==> config.mk <==
export PLATFORM = asap7
export DESIGN_NAME = uart_xcvr
export DESIGN_NICKNAME = d
export VERILOG_FILES = /design/src/rtl/uart_pkg.sv /design/src/rtl/uart_baud_cnt.sv /design/src/rtl/uart_xcvr.sv
export SDC_FILE = /design/constraint.sdc
export NUM_CORES = 1
export LEC_CHECK = 0
export BUFFER_PORTS_ARGS = -buffer_cell BUFx4_ASAP7_75t_R
export CORE_MARGIN = 1
export CORE_UTILIZATION = 45
export CORNER = WC
export DETAILED_ROUTE_END_ITERATION = 16
export PLACE_DENSITY = 0.74
export SKIP_CTS_REPAIR_TIMING = 1
export SKIP_LAST_GASP = 1
export SLEW_MARGIN = 5
export SYNTH_ARGS = -nofsm -noshare
export SYNTH_HDL_FRONTEND = slang
export SYNTH_HIERARCHICAL = 1
export SYNTH_MINIMUM_KEEP_SIZE = 0
export SYNTH_SLANG_ARGS = --single-unit
export TNS_END_PERCENT = 100
==> constraint.sdc <==
# times in ps, capacitances in fF
create_clock -name clk -period 520 [get_ports clk]
set_clock_uncertainty 10 [all_clocks]
set_input_delay 26 -clock clk [delete_from_list [all_inputs] [get_ports clk]]
set_output_delay 26 -clock clk [all_outputs]
set_load 1 [all_outputs]
==> src/rtl/uart_pkg.sv <==
// Shared types and constants for the uart_xcvr transceiver.
// The PARITY states exist only when UART_PARITY_EN is defined.
package uart_pkg;

  localparam logic IDLE_LEVEL  = 1'b1;
  localparam logic START_LEVEL = 1'b0;

  typedef enum logic [2:0] {
    TX_IDLE,
    TX_START,
    TX_DATA,
`ifdef UART_PARITY_EN
    TX_PARITY,
`endif
    TX_STOP
  } tx_state_t;

  typedef enum logic [2:0] {
    RX_IDLE,
    RX_START,
    RX_DATA,
`ifdef UART_PARITY_EN
    RX_PARITY,
`endif
    RX_STOP,
    RX_WAIT_HI
  } rx_state_t;

  function automatic int bit_cnt_w(input int data_w);
    return $clog2(data_w + 1);
  endfunction

endpackage

==> src/rtl/uart_baud_cnt.sv <==
// Free-running bit-period counter with synchronous clear; flags the
// last cycle of a bit period and the mid-bit sampling point.
module uart_baud_cnt #(
  parameter int CLKS_PER_BIT = 16
) (
  input  logic clk,
  input  logic rstn,
  input  logic clr,
  output logic tick_full,
  output logic tick_half
);

  localparam int CW = $clog2(CLKS_PER_BIT);
  localparam logic [CW-1:0] LAST = CW'(CLKS_PER_BIT - 1);
  localparam logic [CW-1:0] HALF = CW'(CLKS_PER_BIT / 2 - 1);

  logic [CW-1:0] cnt;

  always_ff @(posedge clk or negedge rstn) begin
    if (!rstn)                   cnt <= '0;
    else if (clr || cnt == LAST) cnt <= '0;
    else                         cnt <= cnt + CW'(1);
  end

  assign tick_full = (cnt == LAST);
  assign tick_half = (cnt == HALF);

endmodule

==> src/rtl/uart_xcvr.sv <==
// Full-duplex UART transceiver with TX valid/ready handshake and a
// one-entry RX holding register. Define UART_PARITY_EN to add a parity bit.
module uart_xcvr
  import uart_pkg::*;
#(
  parameter int DATA_W       = 8,
  parameter int CLKS_PER_BIT = 16,
  parameter int STOP_BITS    = 1,
  parameter int PARITY_ODD   = 0
) (
  input  logic              clk,
  input  logic              rstn,
  input  logic [DATA_W-1:0] tx_data,
  input  logic              tx_valid,
  output logic              tx_ready,
  output logic              txd,
  input  logic              rxd,
  output logic [DATA_W-1:0] rx_data,
  output logic              rx_valid,
  input  logic              rx_ready,
  output logic              rx_frame_err,
  output logic              rx_overrun,
  output logic              rx_parity_err
);

  localparam int BCW = bit_cnt_w(DATA_W);
  localparam logic [BCW-1:0] DATA_LAST = BCW'(DATA_W - 1);
  localparam logic [BCW-1:0] STOP_LAST = BCW'(STOP_BITS - 1);

`ifdef UART_PARITY_EN
  localparam logic PAR_ODD = (PARITY_ODD != 0);
`else
  logic unused_parity_odd;
  assign unused_parity_odd = (PARITY_ODD != 0);
`endif

  tx_state_t         tx_state, tx_state_d;
  logic [BCW-1:0]    tx_bit, tx_bit_d;
  logic [DATA_W-1:0] tx_shift, tx_shift_d;
  logic              tx_load, tx_shift_en, tx_tick, tx_half_unused;
  logic              txd_q, txd_d;
`ifdef UART_PARITY_EN
  logic              tx_par;
`endif

  rx_state_t         rx_state, rx_state_d;
  logic [BCW-1:0]    rx_bit, rx_bit_d;
  logic [DATA_W-1:0] rx_shift;
  logic              rx_clr, rx_shift_en, rx_load, rx_full, rx_half;
  logic              rx_valid_d, frame_err_d, overrun_d;
  logic              rxd_meta, rxd_s;
`ifdef UART_PARITY_EN
  logic              rx_par_bad, rx_par_bad_d, parity_err_d, parity_err_q;
`endif

  uart_baud_cnt #(.CLKS_PER_BIT(CLKS_PER_BIT)) u_tx_baud (
    .clk(clk), .rstn(rstn), .clr(tx_load),
    .tick_full(tx_tick), .tick_half(tx_half_unused)
  );

  uart_baud_cnt #(.CLKS_PER_BIT(CLKS_PER_BIT)) u_rx_baud (
    .clk(clk), .rstn(rstn), .clr(rx_clr),
    .tick_full(rx_full), .tick_half(rx_half)
  );

  assign tx_ready = (tx_state == TX_IDLE);
  assign txd      = txd_q;

  always_comb begin
    tx_state_d  = tx_state;
    tx_bit_d    = tx_bit;
    tx_load     = 1'b0;
    tx_shift_en = 1'b0;
    unique case (tx_state)
      TX_IDLE: if (tx_valid) begin
        tx_load    = 1'b1;
        tx_state_d = TX_START;
      end
      TX_START: if (tx_tick) begin
        tx_bit_d   = '0;
        tx_state_d = TX_DATA;
      end
      TX_DATA: if (tx_tick) begin
        tx_shift_en = 1'b1;
        if (tx_bit == DATA_LAST) begin
          tx_bit_d = '0;
`ifdef UART_PARITY_EN
          tx_state_d = TX_PARITY;
`else
          tx_state_d = TX_STOP;
`endif
        end else begin
          tx_bit_d = tx_bit + 1'b1;
        end
      end
`ifdef UART_PARITY_EN
      TX_PARITY: if (tx_tick) begin
        tx_bit_d   = '0;
        tx_state_d = TX_STOP;
      end
`endif
      TX_STOP: if (tx_tick) begin
        if (tx_bit == STOP_LAST) tx_state_d = TX_IDLE;
        else                     tx_bit_d   = tx_bit + 1'b1;
      end
      default: tx_state_d = TX_IDLE;
    endcase

    tx_shift_d = tx_load ? tx_data : (tx_shift_en ? (tx_shift >> 1) : tx_shift);

    // txd is registered from the next state so the pin never glitches
    unique case (tx_state_d)
      TX_START:  txd_d = START_LEVEL;
      TX_DATA:   txd_d = tx_shift_d[0];
`ifdef UART_PARITY_EN
      TX_PARITY: txd_d = tx_par;
`endif
      default:   txd_d = IDLE_LEVEL;
    endcase
  end

  always_ff @(posedge clk or negedge rstn) begin
    if (!rstn) begin
      tx_state <= TX_IDLE;
      tx_bit   <= '0;
      txd_q    <= IDLE_LEVEL;
    end else begin
      tx_state <= tx_state_d;
      tx_bit   <= tx_bit_d;
      txd_q    <= txd_d;
    end
  end

  always_ff @(posedge clk) begin
    tx_shift <= tx_shift_d;
`ifdef UART_PARITY_EN
    if (tx_load) tx_par <= (^tx_data) ^ PAR_ODD;
`endif
    if (rx_shift_en) rx_shift <= {rxd_s, rx_shift[DATA_W-1:1]};
  end

  always_ff @(posedge clk or negedge rstn) begin
    if (!rstn) begin
      rxd_meta <= IDLE_LEVEL;
      rxd_s    <= IDLE_LEVEL;
    end else begin
      rxd_meta <= rxd;
      rxd_s    <= rxd_meta;
    end
  end

  always_comb begin
    rx_state_d  = rx_state;
    rx_bit_d    = rx_bit;
    rx_clr      = 1'b0;
    rx_shift_en = 1'b0;
    rx_load     = 1'b0;
    frame_err_d = 1'b0;
    overrun_d   = 1'b0;
`ifdef UART_PARITY_EN
    rx_par_bad_d = rx_par_bad;
    parity_err_d = 1'b0;
`endif
    unique case (rx_state)
      RX_IDLE: if (rxd_s == START_LEVEL) begin
        rx_clr     = 1'b1;
        rx_state_d = RX_START;
      end
      RX_START: if (rx_half) begin
        // re-phase the counter so tick_full lands mid-bit from here on
        if (rxd_s == START_LEVEL) begin
          rx_clr     = 1'b1;
          rx_bit_d   = '0;
          rx_state_d = RX_DATA;
        end else begin
          rx_state_d = RX_IDLE;
        end
      end
      RX_DATA: if (rx_full) begin
        rx_shift_en = 1'b1;
        if (rx_bit == DATA_LAST) begin
`ifdef UART_PARITY_EN
          rx_state_d = RX_PARITY;
`else
          rx_state_d = RX_STOP;
`endif
        end else begin
          rx_bit_d = rx_bit + 1'b1;
        end
      end
`ifdef UART_PARITY_EN
      RX_PARITY: if (rx_full) begin
        rx_par_bad_d = rxd_s ^ (^rx_shift) ^ PAR_ODD;
        rx_state_d   = RX_STOP;
      end
`endif
      RX_STOP: if (rx_full) begin
        if (rxd_s == IDLE_LEVEL) begin
          rx_state_d = RX_IDLE;
          if (!rx_valid || rx_ready) rx_load   = 1'b1;
          else                       overrun_d = 1'b1;
`ifdef UART_PARITY_EN
          parity_err_d = rx_par_bad;
`endif
        end else begin
          frame_err_d = 1'b1;
          rx_state_d  = RX_WAIT_HI;
        end
      end
      RX_WAIT_HI: if (rxd_s == IDLE_LEVEL) rx_state_d = RX_IDLE;
      default: rx_state_d = RX_IDLE;
    endcase

    if (rx_load)                    rx_valid_d = 1'b1;
    else if (rx_valid && rx_ready)  rx_valid_d = 1'b0;
    else                            rx_valid_d = rx_valid;
  end

  always_ff @(posedge clk or negedge rstn) begin
    if (!rstn) begin
      rx_state     <= RX_IDLE;
      rx_bit       <= '0;
      rx_data      <= '0;
      rx_valid     <= 1'b0;
      rx_frame_err <= 1'b0;
      rx_overrun   <= 1'b0;
`ifdef UART_PARITY_EN
      rx_par_bad   <= 1'b0;
      parity_err_q <= 1'b0;
`endif
    end else begin
      rx_state     <= rx_state_d;
      rx_bit       <= rx_bit_d;
      rx_valid     <= rx_valid_d;
      rx_frame_err <= frame_err_d;
      rx_overrun   <= overrun_d;
      if (rx_load) rx_data <= rx_shift;
`ifdef UART_PARITY_EN
      rx_par_bad   <= rx_par_bad_d;
      parity_err_q <= parity_err_d;
`endif
    end
  end

`ifdef UART_PARITY_EN
  assign rx_parity_err = parity_err_q;
`else
  assign rx_parity_err = 1'b0;
`endif

endmodule
* Word-level counts from Yosys, hierarchy flattened
Cells that the tools add are included.
** Operators by class
- Equal/unequal tests :: 26
- Multipliers :: 0
- Shift-type cells :: 0
- Bitwise logic cells :: 0
- Divide/modulo/power cells :: 0
- Multiplexer cells :: 53
- Add/sub/neg operators :: 4
- Order comparisons :: 0
- Reductions and logical operators :: 15
** Operator list (count)
- two-way mux 4 bit :: 11
- two-way mux 3 bit :: 13
- != test 2 bit, second input constant :: 12
- two-way mux 1 bit :: 20
- adder 4 x 1 -> 4 bit, second input constant :: 4
- two-way mux 8 bit :: 2
- == test 3 x 2 -> 1 bit, second input constant :: 5
- one-hot mux 3 bit (5 select lines) :: 1
- == test 4 x 3 -> 1 bit, second input constant :: 3
- one-hot mux 3 bit (4 select lines) :: 1
- one-hot mux 4 bit (3 select lines) :: 1
- AND reduction 5 bit :: 2
- == test 3 x 1 -> 1 bit, second input constant :: 3
- == test 4 bit, second input constant :: 2
- one-hot mux 4 bit (2 select lines) :: 1
- zero test 3 bit :: 2
- AND reduction 6 bit :: 1
- nonzero test 2 bit :: 3
- zero test 4 bit :: 1
- one-hot mux 1 bit (2 select lines) :: 2
- == test 3 bit, second input constant :: 1
- logical OR 1 bit :: 3
- nonzero test 3 bit :: 1
- two-way mux 2 bit :: 1
- other kinds (2) :: 2
** Word-level totals
- Memories :: 0
- Register bits :: 52
- Logic and storage cells :: 114
- Latch bits :: 0
- Output and inout bits :: 14
- Bits of input ports :: 13
- RAM bits :: 0
- Memory bits (read-only) :: 0

* Depth between registers and ports, before layout
Gate-level depths: netlist (run 1).
- Depth after elaboration :: 7
- Depth in mapped cells :: 9

* Modules after synthesis
Netlist (run 1), hierarchy kept.
** By module, submodules not included
- uart_xcvr :: cells an instance 214, area each 30.049 um^2, times used 1, sequential area each 14.901 um^2
- uart_baud_cnt :: cells an instance 20, area each 3.178 um^2, times used 2, sequential area each 1.516 um^2

* Least setup slack after synthesis (run 1)
Ideal clock, no wire load.
- Path kind :: register -> register
- Start :: register u_rx_baud.cnt[1]
- End :: register rx_data[0]
- Path slack :: 59.3 ps
- Stages on the path, launching flop included :: 8
- Data arrival time :: 416.6 ps
- Required time :: 476.0 ps
- Path through :: DFFASRHQNx1 -> OR3x1 -> NOR2x1 -> AND4x2 -> OA21x2 -> BUFx4f -> BUFx4f -> OA21x2
** On the way
- Cells in the longest elaborated chain, start to end :: 3
** RTL lines
- from (decl) :: line uart_baud_cnt.sv:17 : logic [CW-1:0] cnt;
- from (signal assigned) :: line uart_baud_cnt.sv:22 : else cnt <= cnt + CW'(1);
- == test 4 bit :: line uart_baud_cnt.sv:25 : assign tick_full = (cnt == LAST);
- net rx_full :: line uart_xcvr.sv:49 : logic rx_clr, rx_shift_en, rx_load, rx_full, rx_half;
- two-way mux 1 bit :: line uart_xcvr.sv:197 : RX_STOP: if (rx_full) begin
- two-way mux 1 bit :: line uart_xcvr.sv:164 : unique case (rx_state)
- to (signal assigned) :: line uart_xcvr.sv:237 : if (rx_load) rx_data <= rx_shift;
- to (decl) :: line uart_xcvr.sv:18 : output logic [DATA_W-1:0] rx_data,
The timed path passes the listed nets, and every way through them passes these cells.
A chain may end at the register's enable or synchronous reset.

* Worst setup path in the final report (run 1)
- Start :: register u_tx_baud.cnt[2]
- End :: register tx_bit[3]
** On the way
- Cells in the longest elaborated chain, start to end :: 3
** RTL lines
- from (decl) :: line uart_baud_cnt.sv:17
- from (signal assigned) :: line uart_baud_cnt.sv:22
- == test 4 bit * :: line uart_baud_cnt.sv:25
- net tx_tick :: line uart_xcvr.sv:40 : logic tx_load, tx_shift_en, tx_tick, tx_half_unused;
- != test 2 bit (no source line)
- AND reduction 5 bit (no source line) *
- to (signal assigned) :: line uart_xcvr.sv:129 : tx_bit <= tx_bit_d;
- to (decl) :: line uart_xcvr.sv:38 : logic [BCW-1:0] tx_bit, tx_bit_d;
The timed path passes the listed nets; every way through them passes the cells marked *.

==> results of run 1 <==
## area by class of cell
cell class                      instances  area [sq um]
Clock inverter                          1        0.0729
Multi-Input combinational cell        142          14.9
Clock buffer                            7         0.744
Tie cell                               36          1.57
Tap cell                               64          1.87
Inverter                               43          1.91
Timing Repair Buffer                   58          5.03
Fill cell                             430          32.9
Sequential cell                        51          17.9
## routing by layer
metal	vias to the layer above	part of all wire, %
M5	0	4.0
M7	-	0
M3	107	46
M4	21	7.4
M6	0	0
M1	963	-
M2	1284	42
## state kept, by name, indices dropped and copies added, names as in the netlist, 3 cells and up
register,count
tx_bit,4
u_rx_baud/cnt,4
rx_state,3
tx_shift,8
u_tx_baud/cnt,4
rx_data,8
rx_bit,4
rx_shift,8
## critical path, delay by kind of cell, from the launching register on
kind	cells	cell delay [ps]
AOI/OAI and AO/OA	2	52
and+or+nand+nor	4	233
DFF	1	131
## stage by stage
step	hold WS, ps	cell area, sq um	power, mW
2_1_floorplan	-26.8	37.7	0.257
3_3_place_gp	34.5	41.3	0.265
3_5_place_dp	34.7	41.3	0.266
4_1_cts	-73.7	42.1	0.313
5_1_grt	1.06	44.1	0.327
6_report	8.73	44.1	0.314
## cell usage in the layout (no fill, tap or decap), types with 2 or more instances in the layout
master	n
INVx1	42
BUFx2	37
DFFASRHQNx1	35
TIEHIx1	35
BUFx4	25
NOR2x1	20
DFFHQNx1	16
AO21x1	14
AND3x1	14
OA21x2	13
NAND2x1	11
AND2x2	8
AOI21x1	8
AO221x1	7
OR3x1	7
OAI21x1	7
OR2x2	5
XOR2x2	4
AND4x1	3
INVx3	2
AND5x1	2
AND4x2	2
OA33x2	2
OA211x2	2
OAI22x1	2
AND3x2	2
OA31x2	2
AOI211x1	2
## worst max path at each step
stage | depth (start not counted) | slack, ps | start | endpoint
2_1_floorplan | 7 | 59 | u_rx_baud/cnt[1]$_DFF_PN0_ | rx_data[0]$_DFFE_PN0P_
3_3_place_gp | 6 | 80 | u_tx_baud/cnt[2]$_DFF_PN0_ | tx_bit[3]$_DFFE_PN0P_
3_5_place_dp | 5 | 78 | u_rx_baud/cnt[1]$_DFF_PN0_ | rx_data[2]$_DFFE_PN0P_
4_1_cts | 6 | 66 | u_tx_baud/cnt[2]$_DFF_PN0_ | tx_bit[3]$_DFFE_PN0P_
5_1_grt | 6 | 48 | u_tx_baud/cnt[2]$_DFF_PN0_ | tx_bit[3]$_DFFE_PN0P_
6_report | 6 | 66 | u_tx_baud/cnt[2]$_DFF_PN0_ | tx_bit[3]$_DFFE_PN0P_
## where the power goes
group          internal, mW  total, mW  switching (mW)
sequential            0.116      0.140          0.0235
clock                0.0199     0.0480          0.0280
combinational        0.0682      0.127          0.0582
total                 0.204      0.314           0.110
==> qor.csv, run 1 <==
metric,value,unit
status,"complete, no violations",
final-instance-count-excl-fill,402,
vias,2375,
die_h,11.0,um
dr.pass1.iters,2,
numClockSinks,51,
min_from,rxd,
m4_length,39,um
slew_viol_final,0,
cts_tree,built,
reg2reg_from,u_tx_baud/cnt[2]$_DFF_PN0_,
path_clk_slew,67,ps
grt.m4_usage,1.72,%
crit_type,reg2reg,
synth.avg_cell_area,0.144,sq um
grt_pass1_vias,2066,
slew_headroom,57.5,%
wl_m3,242,um
finalWeightedCongestion,0.521,
min_period_over_period,87.4,%
numCtsBuffers,5,
coreArea,77.0,sq um
worstMarginPinSlew,136,ps
setup_viol,0,
diodes,0,
cap_violations,0,
cpPeakStageDelay,131,ps
die_area,121,sq um
m3_usage,9.84,%
rsz0062_at_grt,false,
routed_wl,526,um
drc,0,
cp-start-kind,flip-flop,
drtAntennaViolNets,0,
grt_pass1_wl,868,um
overflow,0,
finalNetCount,350,
ir_drop,2080,uV
root_buffer,BUFx2,
wl_m2,223,um
ys.warnings.count,34,
drive_gt1_share,32.8,%
fmax,2.20,GHz
required,566,ps
finalHoldViolCount,0,
fin_util,57.3,%
die_width,11.0,um
io_pins,27,
dp_cells,368,
netlist_area,36.3,sq um
synthCells,252,
vias_per_cell,5.91,
clock_latency,86,ps
dp_slack,78.4,ps
final.setup.tns,0,ps
top_usage_layer,M2,
critPathArrivalTime,500,ps
wl_per_cell,1.31,um
crit_path_max_fanout,8,
p_leak,469,nW
cp_slowest_cell,DFFASRHQNx1,
start_util,47.1,%
hold_depth,4,
r2r_end,tx_bit[3]$_DFFE_PN0P_,
io_buffers,25,
end_kind,flip-flop,
drtIter0Drc,64,
power.density,7130,mW/mm^2
grt_max_degree,36,
core.rowCount,32,
grt_use_m2,13.0,%
syn_to_final_growth,21.5,%
track_usage,5.41,%
ctsLongestPathBuffers,2,
hold_class,in2reg,
rr_worst_depth,6,
crit_path_cell_trace,OR3x1 > NOR2x1 > NAND2x1 > OR5x1 > AO21x1 > OAI21x1,
reg2reg_setup_slack,66,ps
dp_hpwl,382,um
layout_setup_ws,65.6,ps
min_to,rxd_meta$_DFF_PN1_,
min_period,454,ps
h-tree-depth,2,
Power figures use the tool's default switching activity.
==> run 2, diff against run 1 <==
==> constraint.sdc (replaced) <==
# times in ps, capacitances in fF
create_clock -name clk -period 520 [get_ports clk]
set_clock_uncertainty 10 [all_clocks]
set_input_delay 0 -clock clk [delete_from_list [all_inputs] [get_ports clk]]
set_output_delay 0 -clock clk [all_outputs]
set_load 1 [all_outputs]
==> run 2 against run 1 <==
Against the previous run: die area is the same; utilization grew 1.1 points; count of clock-buffer cells in the layout is the same; clock power is essentially flat; combinational power grew 7%; design area grew 2.0%; first-iteration DRC count grew 14%; hold slack lost 0.94 ps; routed wire length grew 2.3%; total power grew 2.9%.
==> qor.csv, run 2 (same netlist as run 1, synthesis figures left out) <==
metric,value,unit,change
status,"complete, no violations",,
ctsLongestPathBuffers,2,,unchanged
cp-start-kind,flip-flop,,
required,598,ps,+33 ps
io_pins,27,,unchanged
h-tree-depth,2,,unchanged
die_h,11.0,um,unchanged
die_width,11.0,um,unchanged
crit_type,reg2reg,,
finalHoldViolCount,0,,unchanged
critPathArrivalTime,559,ps,+59 ps
final_common_cell,BUFx2,,
die_area,121,sq um,unchanged
vias,2372,,-0.13%
cp_slowest_cell,DFFASRHQNx1,,
numClockSinks,51,,unchanged
core.rowCount,32,,unchanged
rsz0062_at_grt,false,,
start_util,47.1,%,unchanged
path_clk_slew,68,ps,about the same
min_period_over_period,92.4,%,+5.0 points
root_buffer,BUFx2,,
end_kind,flip-flop,,
dp_cells,368,,unchanged
overflow,0,,unchanged
dp_hpwl,382,um,unchanged
final-instance-count-excl-fill,414,,+3.0%
finalNetCount,362,,+3.4%
track_usage,5.41,%,unchanged
reg_top3,"rx_data x8, rx_shift x8, tx_shift x8",,
dr.pass1.iters,4,,+2
vias_per_cell,5.73,,-3.0%
wl_per_cell,1.30,um,-0.68%
finalWeightedCongestion,0.521,,unchanged
coreArea,77.0,sq um,unchanged
crit_path_frequent_cell,NOR2x1,,
crit_path_cell_trace,OR3x1 > NOR2x1 > AND3x4 > OR2x2 > NOR2x1 > AO221x1 > BUFx2,,
seq_area,17.9,sq um,unchanged
setup_viol,0,,unchanged
fin_util,58.4,%,+1.1 points
final.setup.tns,0,ps,unchanged
ir_drop,2140,uV,+3.1%
grt_max_degree,36,,unchanged
cap_violations,0,,unchanged
slew_headroom,57.6,%,+0.15 points
syn_to_final_growth,23.9,%,
crit_path_max_fanout,9,,+1
grt_pass1_vias,2066,,unchanged
cts_tree,built,,
slew_viol_final,0,,unchanged
multiInputGateArea,14.9,sq um,unchanged
layout_common_cells,"BUFx2 (49), INVx1 (42), DFFASRHQNx1 (35), TIEHIx1 (35), BUFx4 (25)",,
diodes,0,,unchanged
routed_wl,538,um,+2.3%
drtAntennaViolNets,0,,unchanged
nFillCells,427,,-0.70%
worstMarginPinSlew,136,ps,-0.465 ps
power.density,7200,mW/mm^2,+0.92%
io_buffers,25,,unchanged
grt_pass1_wl,868,um,unchanged
hold_class,in2reg,,
min_period,480,ps,+26.0 ps
whs,7.80,ps,-0.936 ps
fmax,2.08,GHz,-5.4%
drive_gt1_share,35.1,%,+2.3 points
drc,0,,unchanged
p_leak,482,nW,+2.8%
numCtsBuffers,5,,unchanged
clock_latency,86,ps,about the same
drtIter0Drc,73,,+14%
cpPeakStageDelay,131,ps,about the same
power,323,uW,+2.9%
## run 2: cell types whose count changed in the layout (fill, tap and decap cells not counted), sizes merged
cell,delta
BUF,+12
## run 2: per-layer routing
metal / routed length (um) / global-route usage (%) / vias to the layer above
M7: 0 / 0 / -
M6: 0 / 0 / 0
M5: 21 / 2.09 / 0
M4: 37 / 1.72 / 20
M3: 255 / 9.84 / 83
M2: 223 / 13.0 / 1282
M1: - / - / 987
## run 2: final timing paths
kind	to	slack, ps	start	cells after the start
max	tx_shift[2]$_DFFE_PP_	40	u_tx_baud/cnt[2]$_DFF_PN0_	7
min	rxd_meta$_DFF_PN1_	8	rxd	5
max reg2reg	tx_shift[2]$_DFFE_PP_	40	u_tx_baud/cnt[2]$_DFF_PN0_	7
min reg2reg	rxd_s$_DFF_PN1_	56	rxd_meta$_DFF_PN1_	1
max in group asynchronous	txd$_DFF_PN1_	410	rstn	6
min in group asynchronous	rx_bit[2]$_DFFE_PN0P_	8	rstn	6
## run 2: critical path, delay by kind of cell, from the launching register on
family          cells  cell delay [ps]
buf+inv             1               31
simple gates        5              263
compound gates      1               48
flops               1              131
## run 2: area by class of cell
cell class | instances | share of cell area, %
tap | 64 | 4.15
inverter | 43 | 4.25
tie | 36 | 3.50
sequential | 51 | 39.9
clock inverter | 1 | 0.162
timing repair buffer | 70 | 13.1
clock buffer | 7 | 1.65
multi-input combinational | 142 | 33.2
## run 2: power breakdown
group          internal, mW  switching (mW)  leakage, nW
logic                0.0747          0.0606          341
clock network        0.0199          0.0282         13.3
registers             0.116          0.0235          128
## run 2: stage by stage
| step | setup slack (ps) | cell area [sq um] |
|---|---|---|
| final | 39.6 | 45.0 |
| after global routing | 19.1 | 45.0 |
| after CTS | 65.8 | 42.1 |
| after detailed placement | 78.4 | 41.3 |
| after global placement | 80.3 | 41.3 |
| after floorplan | 59.3 | 37.7 |
==> run 3, diff against run 2 <==
- CELL_PAD_IN_SITES_DETAIL_PLACEMENT: unset -> 1
- CELL_PAD_IN_SITES_GLOBAL_PLACEMENT: unset -> 1
- PLACE_DENSITY: 0.74 -> 0.86
==> run 3 against run 2 <==
Against the previous run: register-to-register slack lost 2 ps; highest routed layer unchanged; critical path depth stayed put; sequential power is essentially flat; fmax decreased by 0.33%; setup slack worse by 1.6 ps; die area unchanged; flip-flop and latch count stayed put; combinational power barely moved; total power is 2.5% higher; global-route usage is 0.84 points higher; count of clock-buffer cells in the layout is 1 lower; largest cell class unchanged; first-iteration DRC count decreased by 27%.
==> qor.csv, run 3 (same netlist as run 1, synthesis figures left out) <==
metric,value,unit,change
status,"complete, no violations",,
crit_start,u_tx_baud/cnt[2]$_DFF_PN0_,,
wl_per_cell,1.50,um,+15%
rsz0062_at_grt,false,,
io_pins,27,,unchanged
m4_length,33,um,-11%
start_util,47.1,%,unchanged
crit_type,reg2reg,,
finalNetCount,362,,unchanged
final_common_cell,BUFx2,,
finalHoldViolCount,0,,unchanged
wl_m2,249,um,+12%
layout_common_cells,"BUFx2 (49), INVx1 (42), DFFASRHQNx1 (35), TIEHIx1 (35), BUFx4 (25)",,
required,599,ps,about the same
vias_per_cell,5.99,,+4.6%
hold_class,in2reg,,
slew_headroom,58.2,%,+0.59 points
endpoint,tx_shift[1]$_DFFE_PP_,,
clock_latency,87,ps,about the same
core.rowCount,32,,unchanged
numCtsBuffers,5,,unchanged
diodes,0,,unchanged
routed_wl,620,um,+15%
vias,2481,,+4.6%
r2r_end,tx_shift[1]$_DFFE_PP_,,
io_buffers,25,,unchanged
dp_hpwl,435,um,+14%
fmax,2.07,GHz,-0.33%
path_clk_slew,68,ps,about the same
root_buffer,BUFx2,,
dr.pass1.iters,2,,-2
cp-start-kind,flip-flop,,
h-tree-depth,2,,unchanged
rr_worst_depth,7,,unchanged
end_kind,flip-flop,,
reg2reg_setup_slack,38,ps,-2 ps
overflow,0,,unchanged
setup_viol,0,,unchanged
drc,0,,unchanged
slew_viol_final,0,,unchanged
power.density,7360,mW/mm^2,+2.2%
reg_top3,"rx_data x8, rx_shift x8, tx_shift x8",,
coreArea,77.0,sq um,unchanged
die_width,11.0,um,unchanged
fin_util,58.6,%,+0.17 points
wl_m3,324,um,+27%
min_period_over_period,92.7,%,+0.31 points
p_leak,486,nW,+0.71%
cts_tree,built,,
drive_gt1_share,35.1,%,unchanged
cap_violations,0,,unchanged
die_h,11.0,um,unchanged
drtIter0Drc,53,,-27%
drtAntennaViolNets,0,,unchanged
min_period,482,ps,+1.59 ps
grt_max_degree,36,,unchanged
crit_path_max_fanout,9,,unchanged
grt_pass1_wl,1.02,mm,+17%
numClockSinks,51,,unchanged
final.setup.tns,0,ps,unchanged
worstMarginPinSlew,134,ps,-1.88 ps
syn_to_final_growth,24.3,%,
ir_drop,2130,uV,-0.44%
ctsLongestPathBuffers,2,,unchanged
critPathArrivalTime,561,ps,+3 ps
die_area,121,sq um,unchanged
track_usage,6.24,%,+0.84 points
reg2reg_from,u_tx_baud/cnt[2]$_DFF_PN0_,,
power,332,uW,+2.5%
finalWeightedCongestion,0.517,,-0.83%
grt_pass1_vias,2349,,+14%
-- run 3: cell types whose count changed in the layout (fill, tap and decap cells not counted), sizes merged --
cell	previous run	this run
BUF	77	76
INV	44	45
-- run 3: through the flow --
step	setup slack (ps)	area, sq um	hold slack, ps	instances
finish	38.0	45.1	9.01	414
global route	23.4	45.1	2.29	414
CTS	58.8	42.2	-100	376
detailed placement	69.6	41.3	8.58	368
global placement	78.3	41.3	8.64	368
floorplan	59.3	37.7	-52.8	284
-- run 3: cell type report --
cell class              instances  area (sq um)
tie cells                      36          1.57
flip-flops and latches         51          17.9
well taps                      64          1.87
fillers                       564          31.9
inverters                      43          1.91
repair buffers                 70          5.90
clock buffers                   6         0.802
clock inverters                 2         0.146
multi-input cells             142          14.9
-- run 3: routing by layer --
metal  track usage, %  vias to the layer above  part of all wire [%]
M6                  0                        0                     0
M2               13.8                     1393                    40
M5               1.75                        0                   2.1
M7                  0                        -                     0
M1                  -                      987                     -
M4               1.85                       18                   5.3
M3               13.0                       83                    52
-- run 3: power breakdown --
group	switching [mW]	leakage, nW	internal [mW]	total [mW]
sequential	0.0246	128	0.116	0.141
clock	0.0297	16.7	0.0244	0.0541
combinational	0.0616	341	0.0747	0.137
-- run 3: worst min-delay path by stage --
stage	from	to	slack, ps	depth (start not counted)
3_3_place_gp	rxd	rxd_meta$_DFF_PN1_	9	1
3_5_place_dp	rxd	rxd_meta$_DFF_PN1_	9	1
4_1_cts	rxd	rxd_meta$_DFF_PN1_	-100	1
2_1_floorplan	rstn	rxd_meta$_DFF_PN1_	-53	0
6_report	rxd	rxd_meta$_DFF_PN1_	9	5
5_1_grt	rxd	rxd_meta$_DFF_PN1_	2	5
-- run 3: critical path, cell delays in order (launching register included) --
cell and delay [ps]:
DFFASRHQNx1 131, OR3x1 65, NOR2x1 54, AND3x4 66
OR2x2 56, NOR2x1 23, AO221x1 47, BUFx2 30
